==> src/rtl/demorgan_sweep_checker_settle_timer.sv <==
// ---------------------------------------------------------------------------
// settle_timer
//   Loadable down-counter used to hold a stimulus vector for a settle window.
//   clk, rst_n : clock, synchronous active-low reset (count -> 0)
//   load       : load load_val (has priority over dec)
//   load_val   : value to load
//   dec        : decrement by one (ignored when already zero)
//   zero       : count == 0
// ---------------------------------------------------------------------------
module settle_timer #(
  parameter int W = 4
) (
  input  logic         clk,
  input  logic         rst_n,
  input  logic         load,
  input  logic [W-1:0] load_val,
  input  logic         dec,
  output logic         zero
);

  logic [W-1:0] count_q;
  logic [W-1:0] count_d;

  always_comb begin
    count_d = count_q;
    if (load) begin
      count_d = load_val;
    end else if (dec && (count_q != '0)) begin
      count_d = count_q - W'(1);
    end
  end

  always_ff @(posedge clk) begin
    if (!rst_n) begin
      count_q <= '0;
    end else begin
      count_q <= count_d;
    end
  end

  assign zero = (count_q == '0);

endmodule

==> config.mk <==
export PLATFORM = ihp-sg13g2
export DESIGN_NAME = settle_timer
export DESIGN_NICKNAME = d
export VERILOG_FILES = /design/src/rtl/demorgan_sweep_checker_settle_timer.sv
export SDC_FILE = /design/constraint.sdc
export NUM_CORES = 1
export LEC_CHECK = 0
export BUFFER_PORTS_ARGS = -buffer_cell sg13g2_buf_4
export CORE_AREA = 20 20 83 86
export DETAILED_ROUTE_END_ITERATION = 10
export DIE_AREA = 0 0 103 106
export MAX_ROUTING_LAYER = Metal4
export PLACE_DENSITY = 0.36
export SLEW_MARGIN = 5
export SYNTH_ARGS = -nofsm -noshare
export SYNTH_HDL_FRONTEND = slang
export SYNTH_SLANG_ARGS = --single-unit
==> constraint.sdc <==
create_clock -name clk -period 0.9 [get_ports clk]
set_clock_uncertainty 0.1 [all_clocks]
set_input_delay 0.09 -clock clk [delete_from_list [all_inputs] [get_ports clk]]
set_output_delay 0.09 -clock clk [all_outputs]
set_load 0.005 [all_outputs]
# Yosys cells after proc, flatten, opt, wreduce, memory -nomap -nowiden
# Cells that the tools add are included.
# Widths: inputs -> output; s select.
# totals
ff_bits,4
latchBits,0
ram_bits,0
romBits,0
in_bits,8
n_memories,0
# op_classes
n_addsub,1
n_mul,0
n_div,0
magnitude_cmp,0
n_eq_ne,0
n_shift,0
n_mux,2
bitwise_logic,0
reduce_logical,4
# ops
cell,n
$mux 4,2
$logic_not 4->1,1
$reduce_bool 4->1,1
$sub 4x1->4 const B,1
$reduce_bool 2->1,1
$logic_and 1x1->1,1

# Logic depth before layout (Yosys ltp)
# Gate-level depths: netlist of run 1.
# logic_depth
ltp_word,4
depth_mapped,3

# Worst setup path before layout of run 1
# Ideal clock, no wire load.
# synth_timing
kind,register to register
from,register count_q[1]
to,register count_q[1]
setup_time_ns,0.123
t_arrival_ns,0.544
t_required_ns,0.677
setup_slack_ns,0.133
stages_incl_launch_ff,4
n_path_buf,0
synth_period_minus_slack_ns,0.767
path_cell_list,dfrbpq_1 -> nor4_2 -> or3_1 -> a21oi_2
# synth_via
elab_chain_len,3
# synth_lines
element,line,source
start: declaration,21,logic [W-1:0] count_q;
start signal: assignment,37,count_q <= count_d;
$sub 4x1->4 or $reduce_bool 4->1 (tied branches),"29, 28",
$mux 4 or $logic_and 1x1->1 (tied branches),28,end else if (dec && (count_q != '0)) begin
$mux 4 or $reduce_bool 2->1 (tied branches),n/a,
# Parallel ways exist; a longest one is shown, timed or not. The select of a mux whose other input is x is not followed.
# A chain may end at the register's enable or synchronous reset.

# Worst setup path in the final report of run 1
# layout_timing
from,register count_q[1]
to,output port zero
# layout_via
elab_chain_len,1
# layout_lines
element,line,source
$logic_not 4->1,41,assign zero = (count_q == '0);
end: declaration,18,output logic zero
# No other way between the ends.

==> summary.txt, run 1 <==
Power
  – Pwr dens: 714.4 nW/um2
  – VDD IR-drop max: ~0.0021 V
  – LEAKAGE: 0.1969 uW

Critical path
  – Worst r2r path cells: 5
  – Setup crit end kind: output pin
  – R2r startpoint: count_q[1]
  – WP data required: 0.71 ns
  – Setup CP Type: reg -> out
  – Crit path DAT: 0.66 ns
  – CP max FO: 4
  – Reg2Reg Setup Slack: around 0.070 ns
  – Crit path launch type: flop
  – Reg-to-reg endpoint: count_q[2]

Placed design
  – Inst Count DP: 40
  – DP HPWL: 822.6 um
  – Pre-CTS setup slack: 0.08276 ns
  – Placed inst area: 571.5 um2
  – Placer Congestion: 0.6215
  – Count of input and output buffers: 8

Worst hold path
  – HP Class: in -> reg
  – Worst Hold Launch: rst_n
  – Hold Path End: count_q[0]
  – Hold depth: 3

Logic synthesis
  – Post-synthesis cell type count: 14
  – Register area share after synthesis: 0.4519
  – Number of synthesized register bits: 4
  – Mapped Area: 433.6 um2
  – Ys Warns: 1
  – Cell count after synthesis: 29
  – Syn_area_per_cell: between 10 and 15 um2

GRT
  – Total GRT Usage: 0.02071
  – Largest net degree at the start of global routing: 7
  – Initial antenna violation count: 0
  – Vias in the first global route: 242
  – Total gr overflow: 0
  – First-pass GRT wire length: between 1000 and 1500 um

Finish
  – Fill cell count: 286
  – Share of cells above drive strength 1: 0.3404
  – Multi-input logic area: roughly 210 um2
  – Final Non-Filler Cells: 47
  – # nets final: 57
  – Reg area: 201.4 um2
  – Syn-to-layout area delta: 46.03%
  – Antenna Cells: 0
  – Top Registers: count_q (4)
  – Biggest register: count_q
  – Design area: 633.2 um2
  – Number of flip-flops in the largest register: 4

CTS
  – Clk slew on worst S/H paths: 0.03 ns
  – Clock latency on the worst-skew pair: 0.14 ns
  – Longest Clk Path Bufs: 2
  – Clock sinks: 4
  – Cts hold-fix bufs: 0
  – CTS Root Cell: buf_2
  – TritonCTS clock tree: built
  – CTS buffer count: 3
  – H-tree depth: 1

Die
  – Initial Util: 0.1149
  – Die area: 10920 um2
  – Core Rows: 16
  – TAP cells: 0
  – Ports: 9
  – Core Area: about 3800 um2
  – DIE WIDTH: 103 um
  – DIE HEIGHT: about 110 um

Timing
  – Pins over their fanout limit: 0
  – Crit share post-route: 0.9432
  – Setup TNS: 0 ns
  – Slew HR: 0.9380
  – Number of failing hold endpoints at the final stage: 0
  – Slew Limit Fails: 0
  – Slew @ Worst Pin: ~0.16 ns
  – Final Setup Violations: 0
  – Final worst slack: 0.05115 ns
  – Achievable Freq: 1.178 GHz
  – RSZ-0062 raised after global routing: true
  – Final min period: 0.8488 ns

Route
  – Total wire length: 1074 um
  – Post-route ant nets: 0
  – DRT iter0 DRCs: 11
  – DR pass1 iterations: 4
  – DRC: 0
  – Via count: 249
  – DR WL/cell: approximately 23 um
  – Vias per cell: 5.298

Outcome
  – Outcome: finished clean

Run
  – Max-cap violations: 0
-- cell type report --
cell class,instances,area share
repair buffers,12,0.2292
clock buffers,3,0.04298
flip-flops and latches,4,0.3181
multi-input cells,21,0.3381
inverters,3,0.02579
tie cells,4,0.04585
-- how the worst max path moves through the flow --
stage / startpoint / endpoint / cells past startpoint
6_report: count_q[1] / zero / 2
5_1_grt: count_q[1] / zero / 2
4_1_cts: count_q[0] / zero / 2
3_5_place_dp: count_q[1] / count_q[1] / 3
3_3_place_gp: count_q[1] / count_q[1] / 3
2_1_floorplan: count_q[1] / count_q[1] / 3
-- layer usage --
| layer | vias to the layer above | wire length, um | global-route usage |
|---|---|---|---|
| Metal1 | 139 | - | - |
| Metal2 | 102 | 463 | 0.03126 |
| Metal4 | 0 | 34 | 0 |
| Metal5 | - | 0 | - |
| Metal3 | 8 | 576 | 0.02798 |
-- cell usage after synthesis --
cell | n | area (um2)
a21oi_1 | 4 | 36.29
dfrbpq_1 | 4 | 196.0
o21ai_1 | 4 | 36.29
inv_1 | 3 | 16.33
nand2b_1 | 2 | 18.14
nand3_1 | 2 | 18.14
nor2b_1 | 2 | 18.14
nor3_1 | 2 | 18.14
a21oi_2 | 1 | 14.52
nor4_1 | 1 | 10.89
nor4_2 | 1 | 21.77
or2_1 | 1 | 9.072
or3_1 | 1 | 12.70
tiehi | 1 | 7.258
-- per-stage QoR --
step	hold slack (ns)	utilization	total power, uW
2_1_floorplan	0.07707	-	295.3
3_3_place_gp	0.1669	0.1514	332.4
3_5_place_dp	0.1638	0.1514	331.6
4_1_cts	0.009033	0.1587	450.0
5_1_grt	0.009562	0.1678	475.5
6_report	0.01481	0.1678	452.4
-- layout by cell type (no fill, tap or decap) --
master,netlist,final
inv_1,3,3
nor4_1,1,1
buf_2,0,3
o21ai_1,4,4
nor4_2,1,1
or3_1,1,1
dfrbpq_1,4,1
nand3_1,2,2
a21oi_2,1,1
buf_1,0,4
tiehi,1,4
buf_4,0,8
nor2b_1,2,2
dfrbpq_2,0,3
nand2b_1,2,2
or2_1,1,1
a21oi_1,4,4
nor3_1,2,2
-- worst max-delay path, stage by stage, from the launching register on --
cell and delay (ns):
dfrbpq_2 0.20, nor4_2 0.18, buf_4 0.14
-- repair_timing --
item,in CTS,in global routing
setup buffers,0,4
pin swaps,1,1
gates resized for setup,0,3
setup endpoints to repair,1,1
cloned,0,0
-- where the power goes --
group | internal [uW] | switching [uW]
logic | 41.7 | 30.6
registers | 258 | 8.29
clock network | 65.1 | 48.1
-- logic make-up after synthesis --
group,after synthesis,synth area share
and+or+nand+nor,12,0.2929
AOI/OAI and AO/OA,9,0.2008
DFF,4,0.4519
buffers and inverters,3,0.03766
other,1,0.01674
No activity file was read; power rests on OpenSTA's default activity.
==> run 2, diff against run 1 <==
--- a/config.mk
+++ b/config.mk
@@ -10,7 +10,7 @@
 export DETAILED_ROUTE_END_ITERATION = 10
 export DIE_AREA = 0 0 103 106
 export MAX_ROUTING_LAYER = Metal4
-export PLACE_DENSITY = 0.36
+export PLACE_DENSITY = 0.3
 export SLEW_MARGIN = 5
 export SYNTH_ARGS = -nofsm -noshare
 export SYNTH_HDL_FRONTEND = slang
==> summary.txt, run 2 (synthesis results as in run 1) <==
Die
  – Initial Util: 0.1149 (unchanged)
  – Die area: 10920 um2 (unchanged)
  – DIE WIDTH: 103 um (unchanged)
  – Core Area: 3774 um2 (unchanged)
  – Core Rows: 16 (unchanged)
  – Ports: 9 (unchanged)
  – DIE HEIGHT: 106 um (unchanged)
  – TAP cells: 0 (unchanged)

GRT
  – Total GRT Usage: 0.02179 (+0.001083)
  – Largest net degree at the start of global routing: 7 (unchanged)
  – First-pass GRT wire length: 1555 um (+3.9%)
  – Vias in the first global route: 252 (+4.1%)
  – Initial antenna violation count: 0 (unchanged)
  – Total gr overflow: 0 (unchanged)

Timing
  – Final Setup Violations: 0 (unchanged)
  – Slew Limit Fails: 0 (unchanged)
  – Crit share post-route: 0.9399 (-0.003242)
  – Slew HR: 0.9361 (-0.001930)
  – RSZ-0062 raised after global routing: false
  – Final min period: 0.8459 ns (-0.002918 ns)
  – Number of failing hold endpoints at the final stage: 0 (unchanged)
  – Achievable Freq: 1.182 GHz (+0.34%)
  – Slew @ Worst Pin: 0.1603 ns (+0.004839 ns)
  – Pins over their fanout limit: 0 (unchanged)
  – Setup TNS: 0 ns (unchanged)
  – Final worst slack: 0.05407 ns (+0.002918 ns)

CTS
  – TritonCTS clock tree: built
  – Clk slew on worst S/H paths: 0.03 ns (about the same)
  – H-tree depth: 1 (unchanged)
  – Clock latency on the worst-skew pair: 0.14 ns (about the same)
  – CTS Root Cell: buf_2
  – CTS buffer count: 3 (unchanged)
  – Clock sinks: 4 (unchanged)
  – Cts hold-fix bufs: 0 (unchanged)
  – Longest Clk Path Bufs: 2 (unchanged)

Finish
  – Multi-input logic area: 214.1 um2 (unchanged)
  – Share of cells above drive strength 1: 0.3864 (+0.04594)
  – Fill cell count: 289 (+1.0%)
  – Top Registers: count_q (4)
  – Commonest non-fill, non-tap cell in the layout: buf_4
  – Syn-to-layout area delta: 41.42%
  – Number of flip-flops in the largest register: 4 (unchanged)
  – # nets final: 54 (-5.3%)
  – Reg area: 203.2 um2 (+0.90%)
  – Most frequent cells in the layout: buf_4, o21ai_1, a21oi_1, dfrbpq_2, tiehi
  – Biggest register: count_q
  – Design area: 613.3 um2 (-3.2%)
  – Antenna Cells: 0 (unchanged)

Run
  – Max-cap violations: 0 (unchanged)

Critical path
  – CP max FO: 4 (unchanged)
  – Setup CP Type: reg -> out
  – Setup crit start: count_q[0]
  – Reg-to-reg endpoint: count_q[0]
  – Setup crit end kind: output pin
  – Crit path to: zero
  – WP data required: 0.71 ns (about the same)
  – Crit path launch type: flop
  – Crit path DAT: 0.66 ns (about the same)
  – R2r startpoint: count_q[0]
  – Worst r2r path cells: 4 (-1)
  – Reg2Reg Setup Slack: 0.08 ns (about the same)

Placed design
  – Placed inst area: 571.5 um2 (unchanged)
  – Pre-CTS setup slack: 0.07607 ns (-0.006686 ns)
  – DP HPWL: 824.2 um (+0.19%)
  – Placer Congestion: 0.6282 (+1.1%)
  – Count of input and output buffers: 8 (unchanged)

Route
  – DR pass1 iterations: 2 (-2)
  – DRT iter0 DRCs: 3 (-8)
  – Total wire length: 988 um (-8.0%)
  – Via count: 221 (-11%)
  – DR WL/cell: 22.45 um (-1.7%)
  – Post-route ant nets: 0 (unchanged)
  – Vias per cell: 5.023 (-5.2%)
  – DRC: 0 (unchanged)

Power
  – Clock share of power: 0.249 (-0.002)
  – Sw power: 82.36 uW (-5.3%)
  – Pwr dens: 726.2 nW/um2 (+1.7%)
  – VDD IR-drop max: 0.002524 V (+20%)
  – P_int: 362.8 uW (-0.64%)
  – Sequential share of power: 0.603 (+0.013)
  – LEAKAGE: 0.1978 uW (+0.47%)
  – Net Sw Frac: 0.1849 (-0.007399)
  – Gate power share: 0.148 (-0.012)

Outcome
  – Outcome: finished clean

Worst hold path
  – HP Class: in -> reg
run 2: final cells by class:
class / instances / area share
clock buffer: 3 / 0.04438
inverter: 3 / 0.02663
multi-input combinational: 21 / 0.3491
tie: 4 / 0.04734
timing repair buffer: 9 / 0.2012
sequential: 4 / 0.3314
run 2: per-layer routing:
layer / vias up / GRT usage / wire (um)
Metal1: 132 / - / -
Metal2: 85 / 0.02943 / 389
Metal3: 4 / 0.03193 / 590
Metal4: 0 / 0 / 8
Metal5: - / - / 0
run 2: worst min path at each step:
stage                     slack, ns          to  cells after the start   startpoint
final                          0.02  count_q[3]                      3  load_val[3]
after global routing          0.005  count_q[3]                      3  load_val[3]
after CTS                      0.01  count_q[3]                      3  load_val[3]
after detailed placement       0.16  count_q[3]                      3  load_val[3]
after global placement         0.16  count_q[0]                      3        rst_n
after floorplan                0.08  count_q[0]                      2        rst_n
run 2: power groups by stage:
stage / Combinational [uW] / Sequential [uW] / Clock, uW
after floorplan: 31.3 / 264 / 0
after global placement: 66.0 / 267 / 0
after detailed placement: 64.5 / 267 / 0
after CTS: 64.7 / 265 / 114
after global routing: 74.6 / 270 / 125
final: 66.0 / 269 / 111
run 2: what timing repair did:
item,in CTS,in global routing
resized for setup,0,4
cloned,0,0
pin swaps,1,1
endpoints found under the setup margin,1,1
setup buffers,0,1
run 2: stage by stage:
stage | power [uW] | utilization | instances | hold slack [ns]
floorplan | 295.3 | - | 32 | 0.07707
global route | 469.4 | 0.1625 | 44 | 0.004689
finish | 445.4 | 0.1625 | 44 | 0.01773
detailed placement | 331.4 | 0.1514 | 40 | 0.1610
CTS | 443.3 | 0.1587 | 43 | 0.01410
global placement | 333.0 | 0.1514 | 40 | 0.1637
run 2: worst max-delay path: stages, from the launching register on:
cell and delay [ns]:
dfrbpq_2 0.19, nor4_2 0.18, buf_4 0.14
==> run 3, diff against run 2 <==
--- a/config.mk
+++ b/config.mk
@@ -5,6 +5,7 @@
 export SDC_FILE = /design/constraint.sdc
 export NUM_CORES = 1
 export LEC_CHECK = 0
+export ABC_AREA = 1
 export BUFFER_PORTS_ARGS = -buffer_cell sg13g2_buf_4
 export CORE_AREA = 20 20 83 86
 export DETAILED_ROUTE_END_ITERATION = 10
==> summary.txt, run 3 <==
Outcome
  – Outcome: complete, but fails checks
  – Failing checks: setup timing

Worst hold path
  – Hold Path End: count_q[0]
  – Worst Hold Launch: rst_n
  – HP Class: in -> reg
  – Hold depth: 3 (unchanged)

GRT
  – Total gr overflow: 0 (unchanged)
  – Total GRT Usage: 0.01895 (-0.002842)
  – Largest net degree at the start of global routing: 8 (+1)
  – First-pass GRT wire length: 1490 um (-4.2%)
  – Initial antenna violation count: 0 (unchanged)
  – Vias in the first global route: 292 (+16%)

Finish
  – Biggest register: count_q
  – Final Core Density: 0.1841 (+0.02163)
  – Fill cell count: 295 (+2.1%)
  – Antenna Cells: 0 (unchanged)
  – # nets final: 67 (+24%)
  – Most frequent cells in the layout: buf_4, buf_1, nand2_1
  – Reg area: 196.0 um2 (-3.6%)
  – Number of flip-flops in the largest register: 4 (unchanged)
  – Top Registers: count_q (4)
  – Syn-to-layout area delta: 51.38%
  – Share of cells above drive strength 1: 0.2807 (-0.1057)
  – Multi-input logic area: 226.8 um2 (+5.9%)

Logic synthesis
  – Ys Warns: 1 (unchanged)
  – Yosys top cell by area: dfrbpq_1
  – Number of synthesized register bits: 4 (unchanged)
  – Most common cell in the synthesized netlist: nand2_1
  – Mapped Area: 459.0 um2 (+5.9%)
  – Synth area leaders: dfrbpq_1, nand2_1, nor2_1
  – Post-synthesis cell type count: 15 (+1)
  – Main synth FF type: dfrbpq_1
  – Synth top area share: 0.4269 (-0.02501)
  – Register area share after synthesis: 0.4269 (-0.02501)
  – Syn_area_per_cell: 13.12 um2 (-12%)
  – Cell count after synthesis: 35 (+21%)
  – Synth top cells by count: nand2_1, dfrbpq_1, inv_1, nor2_1

Die
  – Core Area: 3774 um2 (unchanged)
  – Core Rows: 16 (unchanged)
  – TAP cells: 0 (unchanged)
  – Initial Util: 0.1216 (+0.006731)
  – Ports: 9 (unchanged)
  – Die area: 10920 um2 (unchanged)
  – DIE HEIGHT: 106 um (unchanged)
  – DIE WIDTH: 103 um (unchanged)

Timing
  – RSZ-0062 raised after global routing: true
  – Pins over their fanout limit: 0 (unchanged)
  – Crit share post-route: 1.030 (+0.09038)
  – Final worst slack: -0.02727 ns (-0.08134 ns)
  – Final Setup Violations: 3 (+3)
  – Setup TNS: -0.04174 ns (-0.04174 ns)
  – Number of failing hold endpoints at the final stage: 0 (unchanged)
  – Slew HR: 0.9570 (+0.02096)
  – Slew Limit Fails: 0 (unchanged)
  – Slew @ Worst Pin: 0.1077 ns (-0.05255 ns)
  – Achievable Freq: 1.078 GHz (-8.8%)
  – Final min period: 0.9273 ns (+0.08134 ns)

Placed design
  – Count of input and output buffers: 8 (unchanged)
  – Placer Congestion: 0.5936 (-5.5%)
  – DP HPWL: 846.1 um (+2.7%)

Route
  – DRT iter0 DRCs: 11 (+8)
  – Vias per cell: 4.579 (-8.8%)
  – DR WL/cell: 16.11 um (-28%)
  – Via count: 261 (+18%)
  – DR pass1 iterations: 4 (+2)
  – Total wire length: 918 um (-7.1%)
  – Post-route ant nets: 0 (unchanged)
  – DRC: 0 (unchanged)

Critical path
  – Crit path DAT: 0.83 ns (+0.17 ns)
  – Top Family by Delay on Critical Path: simple AND/OR/NAND/NOR gates
  – CP max-delay cell: dfrbpq_1
  – Critical path buffers and inverters: 2 (+1)
  – Crit path launch type: flop
  – Reg-to-reg endpoint: count_q[2]
  – Reg2Reg Setup Slack: -0.03 ns (-0.11 ns)
  – Worst-path cell chain: nor2_2 > buf_1 > buf_2 > xnor2_1 > nand2_1 > nand2_1 > nor2_1 > nor3_1
  – R2r startpoint: count_q[0]
  – Setup crit end kind: flop
  – Worst r2r path cells: 8 (+4)
  – CP peak stage delay: 0.18 ns (about the same)
  – Setup CP Type: reg -> reg
  – WP data required: 0.80 ns (+0.09 ns)
  – Most used cell, CP: nand2_1
  – CP max FO: 3 (-1)

CTS
  – H-tree depth: 1 (unchanged)
  – Clk slew on worst S/H paths: 0.03 ns (about the same)
  – CTS buffer count: 3 (unchanged)
  – CTS Root Cell: buf_2
  – Clock sinks: 4 (unchanged)
  – TritonCTS clock tree: built
  – Longest Clk Path Bufs: 2 (unchanged)
  – Clock latency on the worst-skew pair: 0.13 ns (about the same)

Power
  – Final Total Pwr: 485.0 uW (+8.9%)
  – Pwr dens: 698.0 nW/um2 (-3.9%)
  – LEAKAGE: 0.1912 uW (-3.3%)
  – VDD IR-drop max: 0.004173 V (+65%)

Run
  – Max-cap violations: 0 (unchanged)
-- run 3: through the flow --
step                      setup WS (ns)  instances  cell area, um2  hold slack, ns
after global placement         -0.01837         51           635.0          0.1645
final                          -0.02727         57           694.9         0.01519
after global routing           -0.09780         57           694.9         0.02608
after detailed placement       0.004221         51           635.0          0.1589
after floorplan                 0.06238         38           480.8         0.07707
after CTS                      -0.04650         56           676.8         0.01780
-- run 3: worst max path at each step --
stage | end | cells after the start | from | slack, ns
after floorplan | count_q[0] | 5 | count_q[0] | 0.06
after global placement | count_q[0] | 5 | count_q[0] | -0.02
after detailed placement | count_q[0] | 5 | count_q[0] | 0.004
after CTS | count_q[0] | 6 | count_q[1] | -0.05
after global routing | count_q[0] | 6 | count_q[0] | -0.1
final | count_q[2] | 8 | count_q[0] | -0.03
-- run 3: final cells by class --
cell class                 count  area share
clock buffer                   3     0.03916
inverter                       5     0.04439
multi-input combinational     25      0.3264
sequential                     4      0.2820
tie                            4     0.04178
timing repair buffer          16      0.2663
-- run 3: logic make-up (layout without fill, tap and decap cells) --
family                 Yosys count  after routing  synth area share
AND/OR/NAND/NOR                 18             18            0.3320
AO/OA/AOI/OAI                    5              5           0.09881
buffers and inverters            5             24           0.06324
flip-flops                       4              4            0.4269
XOR/XNOR                         2              2           0.06324
other                            1              4           0.01581
-- run 3: layer usage --
metal	wire length [um]	global-route usage	up-vias	part of all wire
Metal5	0	-	-	0
Metal2	504	0.03586	104	0.55
Metal4	0	0	0	0
Metal1	-	-	157	-
Metal3	414	0.02041	0	0.45
-- run 3: worst min-delay path: stages --
cell     delay (ns)
buf_4          0.06
o21ai_1        0.04
a21oi_1        0.03
-- run 3: what timing repair did --
| item | CTS | global route |
|---|---|---|
| hold buffers | 0 | 0 |
| setup buffers | 2 | 1 |
| resized for setup | 0 | 2 |
| pin swaps | 4 | 3 |
| cloned | 0 | 0 |
| setup endpoints to repair | 2 | 4 |
-- run 3: power by group --
group	switching, uW	internal (uW)
clock	39.5	64.8
sequential	4.51	259
combinational	50.1	66.5
total	94.1	391
